## config.mk

```make
export PLATFORM = asap7
export DESIGN_NAME = mcu_bus_bridge
export DESIGN_NICKNAME = d
export VERILOG_FILES = /design/src/rtl/mcu_bus_pkg.sv /design/src/rtl/sync_edge.sv /design/src/rtl/mcu_bus_bridge.sv
export SDC_FILE = /design/constraint.sdc
export NUM_CORES = 1
export LEC_CHECK = 0
export ABC_AREA = 0
export BUFFER_PORTS_ARGS = -buffer_cell BUFx4_ASAP7_75t_R
export CAP_MARGIN = 20
export CELL_PAD_IN_SITES_DETAIL_PLACEMENT = 0
export CELL_PAD_IN_SITES_GLOBAL_PLACEMENT = 1
export CORE_MARGIN = 1
export CORE_UTILIZATION = 45
export CORNER = TC
export DETAILED_ROUTE_END_ITERATION = 10
export GPL_TIMING_DRIVEN = 0
export HOLD_SLACK_MARGIN = 6.0
export MAX_ROUTING_LAYER = M5
export PLACE_DENSITY = 0.93
export SYNTH_ARGS = -nofsm -noshare
export SYNTH_HDL_FRONTEND = slang
export SYNTH_SLANG_ARGS = --single-unit
```

## constraint.sdc

```tcl
# times in ps, capacitances in fF
create_clock -name int_clk -period 455 [get_ports int_clk]
set_input_delay 22.75 -clock int_clk [delete_from_list [all_inputs] [get_ports int_clk]]
set_output_delay 22.75 -clock int_clk [all_outputs]
set_load 1 [all_outputs]
```

## src/rtl/mcu_bus_pkg.sv

```systemverilog
// Shared types and constants for the MCU parallel-bus bridge.
package mcu_bus_pkg;

  typedef enum logic [2:0] {
    StIdle,
    StAddr,
    StWrite,
    StRdReq,
    StRdDrv
  } bus_state_e;

  localparam int unsigned BASE_DFLT = 32'hA00;
  localparam logic [15:0] DEAD_WORD = 16'hDEAD;
  localparam int unsigned ERR_CNT_W = 8;

endpackage

```

## src/rtl/sync_edge.sv

```systemverilog
// Multi-flop synchroniser for one asynchronous strobe with rise/fall pulses on the
// synchronised level.
module sync_edge #(
  parameter int unsigned SYNC_STAGES = 2,
  parameter logic        RESET_VAL   = 1'b1
) (
  input  logic clk_i,
  input  logic rst_i,
  input  logic d_i,
  output logic q_o,
  output logic rise_o,
  output logic fall_o
);

  logic [SYNC_STAGES-1:0] sync_q, sync_d;
  logic                   prev_q, prev_d;

  always_comb begin
    sync_d = {sync_q[SYNC_STAGES-2:0], d_i};
    prev_d = sync_q[SYNC_STAGES-1];
  end

  // Reset to the idle level so leaving reset never fakes an edge.
  always_ff @(posedge clk_i) begin
    if (rst_i) begin
      sync_q <= {SYNC_STAGES{RESET_VAL}};
      prev_q <= RESET_VAL;
    end else begin
      sync_q <= sync_d;
      prev_q <= prev_d;
    end
  end

  assign q_o    = sync_q[SYNC_STAGES-1];
  assign rise_o = q_o & ~prev_q;
  assign fall_o = ~q_o & prev_q;

endmodule

```

## src/rtl/mcu_bus_bridge.sv

```systemverilog
// MCU multiplexed-bus bridge: address latch/decode, channel write strobes and read requests,
// AD read-back drive. Define DECODE_ERR_EN to add dec_err_cnt and the 16'hDEAD invalid-read word.
module mcu_bus_bridge
  import mcu_bus_pkg::*;
#(
  parameter int unsigned NUM_CH      = 3,
  parameter int unsigned CH_W        = 3,
  parameter int unsigned REG_W       = 4,
  parameter int unsigned ADDR_W      = 19,
  parameter int unsigned BASE        = BASE_DFLT,
  parameter int unsigned SYNC_STAGES = 2
) (
  input  logic                 int_clk,
  input  logic                 rst,
  input  logic                 nadv,
  input  logic                 nwe,
  input  logic                 noe,
  input  logic [15:0]          ad_in,
  input  logic [ADDR_W-17:0]   a_hi,
  output logic [15:0]          ad_out,
  output logic                 ad_oe,
  output logic [NUM_CH-1:0]    wr_en,
  output logic [NUM_CH-1:0]    rd_req,
  output logic [REG_W-1:0]     reg_addr,
  output logic [15:0]          wr_data,
  input  logic [NUM_CH*16-1:0] rd_data,
  output logic                 done_tgl
`ifdef DECODE_ERR_EN
  ,
  output logic [ERR_CNT_W-1:0] dec_err_cnt
`endif
);

  localparam int unsigned BASE_W = ADDR_W - CH_W - REG_W;
  localparam logic [BASE_W-1:0] BASE_V = BASE_W'(BASE);
`ifdef DECODE_ERR_EN
  localparam logic [15:0] INVALID_WORD = DEAD_WORD;
`else
  localparam logic [15:0] INVALID_WORD = 16'h0000;
`endif

  logic nadv_s, nadv_rise, nadv_fall;
  logic nwe_s, nwe_rise, nwe_fall;
  logic noe_s, noe_rise, noe_fall;

  sync_edge #(.SYNC_STAGES(SYNC_STAGES), .RESET_VAL(1'b1)) u_sync_nadv (
    .clk_i  (int_clk),
    .rst_i  (rst),
    .d_i    (nadv),
    .q_o    (nadv_s),
    .rise_o (nadv_rise),
    .fall_o (nadv_fall)
  );

  sync_edge #(.SYNC_STAGES(SYNC_STAGES), .RESET_VAL(1'b1)) u_sync_nwe (
    .clk_i  (int_clk),
    .rst_i  (rst),
    .d_i    (nwe),
    .q_o    (nwe_s),
    .rise_o (nwe_rise),
    .fall_o (nwe_fall)
  );

  sync_edge #(.SYNC_STAGES(SYNC_STAGES), .RESET_VAL(1'b1)) u_sync_noe (
    .clk_i  (int_clk),
    .rst_i  (rst),
    .d_i    (noe),
    .q_o    (noe_s),
    .rise_o (noe_rise),
    .fall_o (noe_fall)
  );

  // Only the rising edge of NADV matters; its level and falling edge are deliberately ignored.
  logic unused_nadv;
  assign unused_nadv = nadv_s ^ nadv_fall;

  // Bus pipeline of the same depth as the strobe synchronisers, so the last stage lines up
  // with the edge pulses.
  logic [ADDR_W-1:0] ad_pipe_q [SYNC_STAGES];
  logic [ADDR_W-1:0] ad_pipe_d [SYNC_STAGES];
  logic [ADDR_W-1:0] bus_s;

  always_comb begin
    ad_pipe_d[0] = {a_hi, ad_in};
    for (int unsigned i = 1; i < SYNC_STAGES; i++) begin
      ad_pipe_d[i] = ad_pipe_q[i-1];
    end
  end

  always_ff @(posedge int_clk) begin
    if (rst) begin
      for (int unsigned i = 0; i < SYNC_STAGES; i++) begin
        ad_pipe_q[i] <= '0;
      end
    end else begin
      ad_pipe_q <= ad_pipe_d;
    end
  end

  assign bus_s = ad_pipe_q[SYNC_STAGES-1];

  bus_state_e        state_q, state_d;
  logic [ADDR_W-1:0] addr_q, addr_d;
  logic [15:0]       wdata_q, wdata_d;
  logic [NUM_CH-1:0] wr_en_q, wr_en_d;
  logic [NUM_CH-1:0] rd_req_q, rd_req_d;
  logic [15:0]       ad_out_q, ad_out_d;
  logic              ad_oe_q, ad_oe_d;
  logic              done_q, done_d;
  logic              acc_start;

  // Decode of the latched address.
  logic [CH_W-1:0]   ch_fld;
  logic              addr_valid;
  logic [NUM_CH-1:0] ch_oh;
  logic [15:0]       rd_sel;

  always_comb begin
    ch_fld     = addr_q[REG_W+CH_W-1:REG_W];
    addr_valid = (addr_q[ADDR_W-1:CH_W+REG_W] == BASE_V) && (ch_fld != '0) &&
                 (32'(ch_fld) <= NUM_CH);
    ch_oh  = '0;
    rd_sel = INVALID_WORD;
    for (int unsigned i = 0; i < NUM_CH; i++) begin
      if (addr_valid && (32'(ch_fld) == i + 1)) begin
        ch_oh[i] = 1'b1;
        rd_sel   = rd_data[16*i +: 16];
      end
    end
  end

  always_comb begin
    state_d   = state_q;
    addr_d    = addr_q;
    wdata_d   = wdata_q;
    wr_en_d   = '0;
    rd_req_d  = '0;
    ad_out_d  = ad_out_q;
    ad_oe_d   = ad_oe_q;
    done_d    = done_q;
    acc_start = 1'b0;

    if (nadv_rise) begin
      // A new address always wins and abandons whatever access was in flight.
      addr_d   = bus_s;
      state_d  = StAddr;
      ad_oe_d  = 1'b0;
      ad_out_d = '0;
    end else begin
      unique case (state_q)
        StIdle: ;
        StAddr: begin
          if (!nwe_s && !noe_s) begin
            state_d = StIdle;
          end else if (nwe_fall) begin
            wdata_d   = bus_s[15:0];
            acc_start = 1'b1;
            state_d   = StWrite;
          end else if (noe_fall) begin
            rd_req_d  = ch_oh;
            acc_start = 1'b1;
            state_d   = StRdReq;
          end
        end
        StWrite: begin
          if (!nwe_s && !noe_s) begin
            state_d = StIdle;
          end else if (nwe_rise) begin
            wr_en_d = ch_oh;
            done_d  = done_q ^ addr_valid;
            state_d = StIdle;
          end
        end
        StRdReq: begin
          if (!nwe_s && !noe_s) begin
            state_d = StIdle;
          end else begin
            ad_out_d = rd_sel;
            ad_oe_d  = 1'b1;
            state_d  = StRdDrv;
          end
        end
        StRdDrv: begin
          if (!nwe_s && !noe_s) begin
            ad_oe_d  = 1'b0;
            ad_out_d = '0;
            state_d  = StIdle;
          end else if (noe_rise) begin
            ad_oe_d  = 1'b0;
            ad_out_d = '0;
            done_d   = done_q ^ addr_valid;
            state_d  = StIdle;
          end
        end
        default: state_d = StIdle;
      endcase
    end
  end

  always_ff @(posedge int_clk) begin
    if (rst) begin
      state_q  <= StIdle;
      addr_q   <= '0;
      wdata_q  <= '0;
      wr_en_q  <= '0;
      rd_req_q <= '0;
      ad_out_q <= '0;
      ad_oe_q  <= 1'b0;
      done_q   <= 1'b0;
    end else begin
      state_q  <= state_d;
      addr_q   <= addr_d;
      wdata_q  <= wdata_d;
      wr_en_q  <= wr_en_d;
      rd_req_q <= rd_req_d;
      ad_out_q <= ad_out_d;
      ad_oe_q  <= ad_oe_d;
      done_q   <= done_d;
    end
  end

`ifdef DECODE_ERR_EN
  logic [ERR_CNT_W-1:0] err_cnt_q, err_cnt_d;

  always_comb begin
    err_cnt_d = err_cnt_q;
    if (acc_start && !addr_valid && (err_cnt_q != {ERR_CNT_W{1'b1}})) begin
      err_cnt_d = err_cnt_q + 1'b1;
    end
  end

  always_ff @(posedge int_clk) begin
    if (rst) begin
      err_cnt_q <= '0;
    end else begin
      err_cnt_q <= err_cnt_d;
    end
  end

  assign dec_err_cnt = err_cnt_q;
`else
  logic unused_acc;
  assign unused_acc = acc_start;
`endif

  assign ad_out   = ad_out_q;
  assign ad_oe    = ad_oe_q;
  assign wr_en    = wr_en_q;
  assign rd_req   = rd_req_q;
  assign reg_addr = addr_q[REG_W-1:0];
  assign wr_data  = wdata_q;
  assign done_tgl = done_q;

endmodule

```

Yosys cells after proc, flatten, opt, wreduce, memory -nomap -nowiden
Index checks and enable logic that the tools add are counted.
{ "totals": {"wordCells": 105, "input_bits": 72, "out_inout_bits": 44, "regBits": 109} }
{ "op_classes": {"reduce_logical": 20, "magnitude_cmp": 1, "n_mux": 29, "eq_ne": 20, "bitwise_logic": 18} }
{ "op_table": {"columns": ["operator", "count"], "rows": [
  ["$mux W16", 6],
  ["$pmux W16 S2", 1],
  ["$mux W3", 8],
  ["$pmux W3 S5", 1],
  ["$eq A12 B12 Y1 const B", 1],
  ["$eq A3 B2 Y1 const B", 4],
  ["$ne A2 B2 Y1 const B", 6],
  ["$ne A4 B4 Y1 const B", 3],
  ["$not A1 Y1", 12],
  ["$reduce_and A4 Y1", 3],
  ["$mux W1", 11],
  ["$eq A3 B1 Y1 const B", 2],
  ["$logic_and A1 B1 Y1", 6],
  ["$ne A3 B3 Y1 const B", 2],
  ["$reduce_and A6 Y1", 1],
  ["$reduce_or A6 Y1", 1],
  ["$and A1 B1 Y1", 5],
  ["$ne A5 B5 Y1 const B", 1],
  ["$reduce_or A5 Y1", 1],
  ["$pmux W1 S2", 2],
  ["$reduce_bool A2 Y1", 2],
  ["$eq A3 B3 Y1 const B", 1],
  ["$le A3 B2 Y1 const B", 1],
  ["$logic_not A3 Y1", 1],
  ["5 further kinds", 6]
]} }

Longest topological paths before layout
Gate-level depths: netlist (run 1).
{ "depth": {"ltp_word": 9, "depth_mapped": 6, "depth_no_buf": 5} }

Modules after synthesis
A second synthesis (run 1) with hierarchy kept.
{ "unflattened": {"cells_unflattened": 487, "area_unflattened_um2": 63.904} }
{ "modules_own_cells": {"columns": ["module", "seq_area_each_um2", "area_each_um2", "cells_per_inst", "instances"], "rows": [
  ["mcu_bus_bridge", 29.160, 59.399, 457, 1],
  ["sync_edge", 0.875, 1.502, 10, 3]
]} }

Worst setup path after synthesis (run 1)
Ideal clock, no wire load.
{ "synth_path": {"path_kind": "reg2reg", "start": "register addr_q[11]", "end": "register ad_out_q[5], in the netlist ad_out[5]", "setup_ps": 20.5, "required_ps": 434.5, "path_slack_ps": 198.2, "path_buffers": 1, "period_less_slack_ps": 256.8, "stages_incl_launch_ff": 7, "t_arrival_ps": 236.2, "cell_sequence": "DFFHQNx1 AND4x1 NAND3x1 NOR3x1 AND4x1 BUFx3 AO32x1"} }
{ "synth_between": {"elab_chain_len": 9, "elab_cells_between_ends": 11, "classes_between": "eq/ne (1); mux (5); reduce/logical (5)"} }
{ "synth_rtl": {"columns": ["item", "line", "rtl"], "rows": [
  ["from (decl)", "mcu_bus_bridge.sv:103", "logic [ADDR_W-1:0] addr_q, addr_d;"],
  ["from (signal assigned)", "mcu_bus_bridge.sv:212", "addr_q <= addr_d;"],
  ["$eq A12 B12 Y1 *", "mcu_bus_bridge.sv:120", "addr_valid = (addr_q[ADDR_W-1:CH_W+REG_W] == BASE_V) && (ch_fld != '0) &&"],
  ["$logic_and A1 B1 Y1 * (2 in series)", "mcu_bus_bridge.sv:120", null],
  ["$logic_and A1 B1 Y1", "mcu_bus_bridge.sv:125", "if (addr_valid && (32'(ch_fld) == i + 1)) begin"],
  ["$mux W16 (2 in series)", "mcu_bus_bridge.sv:125", null],
  ["$mux W16 *", "mcu_bus_bridge.sv:125", null],
  ["$mux W16 *", "mcu_bus_bridge.sv:175", "if (!nwe_s && !noe_s) begin"],
  ["$pmux W16 S2 *", "mcu_bus_bridge.sv:150", "unique case (state_q)"],
  ["to (signal assigned)", "mcu_bus_bridge.sv:216", "ad_out_q <= ad_out_d;"],
  ["to (decl)", "mcu_bus_bridge.sv:107", "logic [15:0] ad_out_q, ad_out_d;"]
]} }
Every way passes the cells marked *; elsewhere a longest branch is shown, timed or not. The select of a mux whose other input is x is not followed.
A chain may end at the register's enable or synchronous reset.

Worst setup path in the final report (run 1)
{ "layout_path": {"start": "register addr_q[10]", "end": "register ad_out_q[8], in the netlist ad_out[8]"} }
Same word-level chain as after synthesis.

==> key figures, run 1 <==
Clock network
  • CTS clk-pin slew, worst paths: 33 ps
  • CTS tree: built
  • H-tree depth: 3
  • TritonCTS buffer count: 9
  • Clk sinks: 109
  • CTS Root Cell: BUFx4
  • Longest Clk Path Bufs: 2
  • Clk Latency, worst-skew pair: 68 ps

Final layout
  • Antenna Cells: 0
  • Multi-input logic area: 22.5 sq um
  • Register area: 31.8 sq um
  • Design area: 82.7 sq um
  • Layout area overhead: 39.4%
  • NumNets Final: 723
  • Layout cell share with drive strength beyond 1: 0.537
  • Filler cells: 607

Hold path
  • Worst hold path type: in2reg
  • WHS Path Cells: 4
  • Hold_sp: ad_in[0]
  • Hold endpoint: ad_pipe_d[0]

Timing
  • Fin crit share: 0.667
  • Final Skew: 5.58 ps
  • Final setup fails: 0
  • Setup_tns: 0 ps
  • Relative slew slack: 0.771
  • Fmax achieved: 3300 MHz
  • RSZ-0062 raised after global routing: false
  • Max-slew violations: 0
  • Final hold vios: 0
  • Crit path time final: 303 ps
  • Worst-Margin Slew: 73.3 ps

Synthesis
  • Sequential-to-total area share from yosys stat: 0.535
  • Synth Flop Type: DFFHQNx1
  • Avg Inst Size Synth: 0.136 sq um
  • Yosys cell types: 20
  • Simple-gate share of the synthesized area: 0.207
  • Area share of fa/ha/maj cells after synthesis: 0
  • Syn_nets: 507
  • FFs w/ async S/R, synth: 0
  • YS warnings: 1
  • Post-synthesis compound-gate area fraction: 0.173
  • Largest family of logic cells by synthesized area: simple AND/OR/NAND/NOR gates
  • Mapped cell area: 59.4 sq um
  • XOR/XNOR Fraction of Synth Area: 0
  • Cell count after synthesis: 435
  • Number of synthesized register bits: 109

Global route
  • Global-route usage over all layers: 0.108
  • Vias in the first global route: 4198
  • Largest net degree at the start of global routing: 21
  • GRT overflow: 0
  • First-pass GRT wire length: 1930 um

Placement
  • Dpl cell area: 73.6 sq um
  • HPWL after DPL: 867 um
  • Input/output buffers: 115
  • GP Congestion: 0.627

Worst setup path
  • Critical path class: reg2reg
  • Critical path launch point type: register
  • CP endpoint kind: register
  • Worst path cell trace: AND4x1 -> NAND3x1 -> NOR3x1 -> AND4x1 -> BUFx3 -> AO32x1 -> BUFx2
  • Largest stage delay, worst path: 63 ps
  • Reg2reg end: ad_out[8]
  • CP dominant cell by count: AND4x1
  • Critical Path AT: 360 ps
  • Crit-path max FO: 10
  • Worst Path Buf+Inv: 2
  • R2r setup slk: 152 ps
  • Worst path top cell family by delay: simple AND/OR/NAND/NOR gates
  • CP max-delay cell: DFFHQNx1
  • Critical Path RT: 511 ps
  • Worst r2r src: addr_q[10]
  • Worst R2R Path Depth: 7

Die
  • Core box area: 130 sq um
  • # rows: 42
  • IO Pins: 116
  • Die height: 13.5 um
  • Die area: 182 sq um
  • Die Wd: 13.5 um
  • Starting Density: 0.457

Power and ir drop
  • PwrDens: 6360 nW/um^2
  • Peak supply drop: 3.09 mV
  • Static Leak: 85.2 nW

Run
  • Max Cap Viol: 0

Routing
  • Drt pass-1 iters: 2
  • DRC violations left: 0
  • Iter 0 DRT Violations: 86
  • Routed vias/inst: 5.90
  • Vias: 4369
  • Final WL: 1210 um
  • Routed Antenna Nets: 0
  • DR WL/cell: 1.64 um

Status
  • Run status: complete, no violations
[cells in the mapped netlist, types with 2 or more instances]
cell | count | area, sq um
DFFHQNx1 | 109 | 31.8
INVx1 | 70 | 3.06
NAND2x1 | 46 | 4.02
OA211x2 | 39 | 4.55
AND2x2 | 27 | 2.36
BUFx2 | 24 | 1.75
AO21x1 | 20 | 1.75
NOR2x1 | 19 | 1.66
OA21x2 | 19 | 1.94
OR2x2 | 19 | 1.66
AO32x1 | 16 | 1.87
AND4x1 | 13 | 1.33
AND3x1 | 6 | 0.525
NAND3x1 | 2 | 0.321
[worst register-to-register path, delay by kind of cell (launching register included)]
kind / cells / stage delay (ps)
simple gates: 4 / 143
compound gates: 1 / 30
buf+inv: 2 / 56
flops: 1 / 63
[power by group]
part / total (W) / internal, W / switching (W)
logic: 0.0000528 / 0.0000342 / 0.0000186
clock network: 0.000181 / 0.0000763 / 0.000105
registers: 0.000293 / 0.000288 / 0.00000457
total: 0.000526 / 0.000399 / 0.000128
[state kept, by name, summed over array words and instances, names as in the netlist, 3 cells and up]
signal and count:
ad_pipe_d 19, ad_out 16, state_q 3, wr_en 3
wr_data 16, rd_req 3, bus_s 19, addr_q 19
[per-stage QoR]
stage	power, W	setup slack, ps	std cells	utilization	hold slack [ps]
finish	0.000526	152	740	0.637	8.78
global route	0.000539	138	740	0.637	5.04
CTS	0.000526	154	730	0.632	7.09
detailed placement	0.000347	173	634	0.567	46.6
global placement	0.000346	175	634	0.567	46.0
floorplan	0.000326	198	435	-	28.8
[cells by family after synthesis]
logic type	after synthesis
AOI/OAI and AO/OA	95
buffers and inverters	96
DFF	109
and+or+nand+nor	135
[cells in the final DEF (no fill, tap or decap)]
master and count:
AO21x1 20, NOR3x1 1, OR3x1 1, CKINVDCx5p33 1, AND4x1 13, BUFx24 1, OA21x2 19, BUFx3 1
OR5x2 1, BUFx2 114, BUFx4 124, INVx1 70, OR2x2 19, CKINVDCx6p67 1, BUFx10 1, NAND3x1 2
OA211x2 39, NOR2x1 19, NAND2x1 46, AND2x2 27, BUFx6f 1, INVx5 1, AND3x1 6, AOI211x1 1
INVx8 2, AO32x1 16, DFFHQNx1 109
[worst max-delay path by stage]
stage | startpoint | end | slack (ps) | cells past startpoint
after global placement | addr_q[11] | ad_out[12] | 175 | 6
after detailed placement | addr_q[9] | ad_out[9] | 173 | 6
after global routing | addr_q[10] | ad_out[7] | 138 | 7
final | addr_q[10] | ad_out[8] | 152 | 7
after CTS | addr_q[10] | ad_out[8] | 154 | 7
after floorplan | addr_q[11] | ad_out[5] | 198 | 6
[layout make-up]
class,instances,area share
clock inverter,5,0.0129
sequential,109,0.384
timing repair buffer,205,0.221
buffer,26,0.0240
tap,84,0.0296
inverter,70,0.0370
clock buffer,11,0.0189
multi-input combinational,230,0.272
[per-layer routing]
metal / GRT usage / share of wire / vias up / wire length (um)
M5: 0.0261 / 0.030 / 0 / 37
M3: 0.163 / 0.45 / 273 / 548
M2: 0.187 / 0.40 / 2203 / 489
M1: - / - / 1850 / -
M4: 0.0305 / 0.11 / 43 / 139
M6: - / 0 / 0 / 0
M7: - / 0 / - / 0
[repair_timing]
item                                   4_1_cts  5_1_grt
resized for setup                            0        0
endpoints found under the hold margin       46       10
hold buffers                                80       10
setup endpoints to repair                    0        0
setup buffers                                0        0
No activity file was read; power rests on OpenSTA's default activity.
==> inputs of run 2 (changes only) <==
--- a/config.mk
+++ b/config.mk
@@ -5,19 +5,19 @@
 export SDC_FILE = /design/constraint.sdc
 export NUM_CORES = 1
 export LEC_CHECK = 0
-export ABC_AREA = 0
+export ABC_AREA = 1
 export BUFFER_PORTS_ARGS = -buffer_cell BUFx4_ASAP7_75t_R
 export CAP_MARGIN = 20
 export CELL_PAD_IN_SITES_DETAIL_PLACEMENT = 0
 export CELL_PAD_IN_SITES_GLOBAL_PLACEMENT = 1
 export CORE_MARGIN = 1
-export CORE_UTILIZATION = 45
+export CORE_UTILIZATION = 39
 export CORNER = TC
 export DETAILED_ROUTE_END_ITERATION = 10
 export GPL_TIMING_DRIVEN = 0
 export HOLD_SLACK_MARGIN = 6.0
 export MAX_ROUTING_LAYER = M5
-export PLACE_DENSITY = 0.93
+export PLACE_DENSITY = 0.85
 export SYNTH_ARGS = -nofsm -noshare
 export SYNTH_HDL_FRONTEND = slang
 export SYNTH_SLANG_ARGS = --single-unit
==> constraint.sdc (replaced) <==
# times in ps, capacitances in fF
create_clock -name int_clk -period 265 [get_ports int_clk]
set_input_delay 13.25 -clock int_clk [delete_from_list [all_inputs] [get_ports int_clk]]
set_output_delay 13.25 -clock int_clk [all_outputs]
set_load 1 [all_outputs]
==> run 2 against run 1 <==
Compared with the run above: critical endpoint is now ad_out[14]; maximum frequency up 17%; largest power group unchanged; non-clock buffer count up 58; synthesized cell count up 26%; sequential power up 72%; global-route usage down 0.87 points; highest routed layer unchanged; worst hold slack better by 2.0 ps.
==> key figures, run 2 <==
Status
  • Run status: complete, no violations

Placement
  • GP Congestion: 0.616
  • HPWL after DPL: 1070 um
  • Input/output buffers: 115
  • Dpl cells: 762

Worst setup path
  • Critical Path RT: 330 ps
  • Critical path launch point type: register
  • CP endpoint kind: register
  • Critical path class: reg2reg
  • Critical Path AT: 324 ps
  • Crit-path max FO: 10
  • R2r setup slk: 6 ps

Timing
  • Worst-Margin Slew: 86.3 ps
  • RSZ-0062 raised after global routing: false
  • Final Skew: 6.07 ps
  • Crit path time final: 259 ps
  • Fin crit share: 0.976
  • Final setup fails: 0
  • Max-slew violations: 0
  • Fmax achieved: 3870 MHz
  • Hold_ws: 10.8 ps
  • Final hold vios: 0
  • Relative slew slack: 0.730

Routing
  • Final WL: 1460 um
  • DRC violations left: 0
  • Vias: 5200
  • Routed vias/inst: 5.65
  • Routed Antenna Nets: 0
  • DR WL/cell: 1.58 um
  • Iter 0 DRT Violations: 83
  • Drt pass-1 iters: 2

Die
  • Die Wd: 15.6 um
  • Core box area: 179 sq um
  • IO Pins: 116
  • # rows: 49
  • Starting Density: 0.401
  • Die height: 15.6 um
  • Die area: 242 sq um

Global route
  • Global-route usage over all layers: 0.0996
  • Vias in the first global route: 5327
  • M3 Use GR: 0.154
  • First-pass GRT wire length: 2450 um
  • GR Layer Usage M2: 0.181
  • GRT overflow: 0
  • Largest net degree at the start of global routing: 21
  • M4 Usage GRT: 0.0160
  • GRT Max-Usage Layer: M2

Synthesis
  • Most frequent cell after synthesis: DFFHQNx1
  • Post-synthesis compound-gate area fraction: 0.234
  • Cell count after synthesis: 549
  • Yosys cell types: 28
  • Sequential-to-total area share from yosys stat: 0.443
  • Largest family of logic cells by synthesized area: compound AO/OA/AOI/OAI gates
  • Simple-gate share of the synthesized area: 0.212
  • Top cell type by total area after synthesis: DFFHQNx1
  • Avg Inst Size Synth: 0.131 sq um
  • YS warnings: 1
  • Number of synthesized register bits: 109
  • XOR/XNOR Fraction of Synth Area: 0
  • Synth area leaders: DFFHQNx1 44%, AOI21x1 12%, INVx1 6.6%
  • Top post-synthesis cells by count: 109 x DFFHQNx1, 108 x INVx1, 73 x AOI21x1, 47 x NAND2x1, 36 x AO21x1
  • Syn_nets: 621
  • Mapped cell area: 71.7 sq um
  • Synth Flop Type: DFFHQNx1
  • Yosys top cell area share: 0.443
  • Area share of fa/ha/maj cells after synthesis: 0
  • FFs w/ async S/R, synth: 0

Final layout
  • Antenna Cells: 0
  • NumNets Final: 889
  • Filler cells: 841
  • Commonest non-fill, non-tap cell in the layout: BUFx2
  • Register area: 31.8 sq um
  • Final std cells w/o fill: 920
  • Util after Layout: 0.558
  • Multi-input logic area: 32.0 sq um
  • Layout area overhead: 38.9%
  • Layout cell share with drive strength beyond 1: 0.425
  • Most frequent cells in the layout: 150 x BUFx2, 124 x BUFx4, 108 x DFFHQNx1

Clock network
  • CTS Root Cell: BUFx4
  • CTS clk-pin slew, worst paths: 35 ps
  • Longest Clk Path Bufs: 2
  • Clk sinks: 109
  • CTS tree: built
  • TritonCTS buffer count: 9
  • Clk Latency, worst-skew pair: 69 ps
  • H-tree depth: 3

Hold path
  • Worst hold path type: in2reg

Power and ir drop
  • PwrDens: 9080 nW/um^2
  • Static Leak: 93.7 nW
  • Peak supply drop: 3.14 mV

Run
  • Max Cap Viol: 0
[run 2: changes by cell type after synthesis, sizes merged, moves of 17 or more]
| cell | previous run | this run |
|---|---|---|
| AOI21 | 0 | 73 |
| INV | 70 | 112 |
| NOR3 | 1 | 19 |
| OA211 | 39 | 0 |
| OAI21 | 0 | 17 |
[run 2: critical path: stages, from the launching register on]
cell,delay (ps)
DFFHQNx1,72
BUFx3,29
NAND2x1,43
BUFx2,55
AOI211x1,22
OAI21x1,19
AOI21x1,11
[run 2: metrics by stage]
stage / setup slack (ps) / area (sq um) / TNS (ps) / power (W)
2_1_floorplan: 15.5 / 71.7 / 0 / 0.000575
3_3_place_gp: -6.68 / 86.3 / -76.9 / 0.000612
3_5_place_dp: -10.8 / 86.3 / -124 / 0.000612
4_1_cts: 1.52 / 98.9 / 0 / 0.000909
5_1_grt: 0.0338 / 99.6 / 0 / 0.000928
6_report: 6.46 / 99.6 / 0 / 0.000904
[run 2: logic make-up after synthesis]
| family | count (synthesis) |
|---|---|
| simple gates | 151 |
| buf+inv | 144 |
| flops | 109 |
| compound gates | 145 |
[run 2: what timing repair did]
action | in CTS | in global routing
pin swaps | 1 | 1
setup buffers | 6 | 5
gates resized for setup | 2 | 8
hold buffers | 131 | 0
endpoints found under the hold margin | 69 | 0
setup endpoints to repair | 20 | 25
[run 2: path summary, 6_finish.rpt]
| check | startpoint | depth (start not counted) | end |
|---|---|---|---|
| min reg2reg | bus_s[18] | 1 | addr_q[18] |
| min | rd_data[6] | 6 | ad_out[6] |
| max | addr_q[6] | 6 | ad_out[14] |
| max reg2reg | addr_q[6] | 6 | ad_out[14] |
[run 2: per-layer routing]
layer / wire (um) / part of all wire / up-vias
M4: 96 / 0.066 / 36
M6: 0 / 0 / 0
M3: 691 / 0.47 / 239
M5: 34 / 0.023 / 0
M2: 635 / 0.44 / 2684
M7: 0 / 0 / -
M1: - / - / 2241
[run 2: layout make-up]
type / instances / share of cell area
clock inverters: 6 / 0.0135
repair buffers: 257 / 0.223
flip-flops and latches: 109 / 0.319
inverters: 112 / 0.0503
multi-input cells: 296 / 0.321
well taps: 98 / 0.0287
plain buffers: 32 / 0.0326
clock buffers: 10 / 0.0113
[run 2: power by group]
part,switching [W],internal (W),leakage [nW]
sequential,0.00000943,0.000495,24.2
clock,0.000181,0.0000965,2.37
combinational,0.0000494,0.0000727,67.2
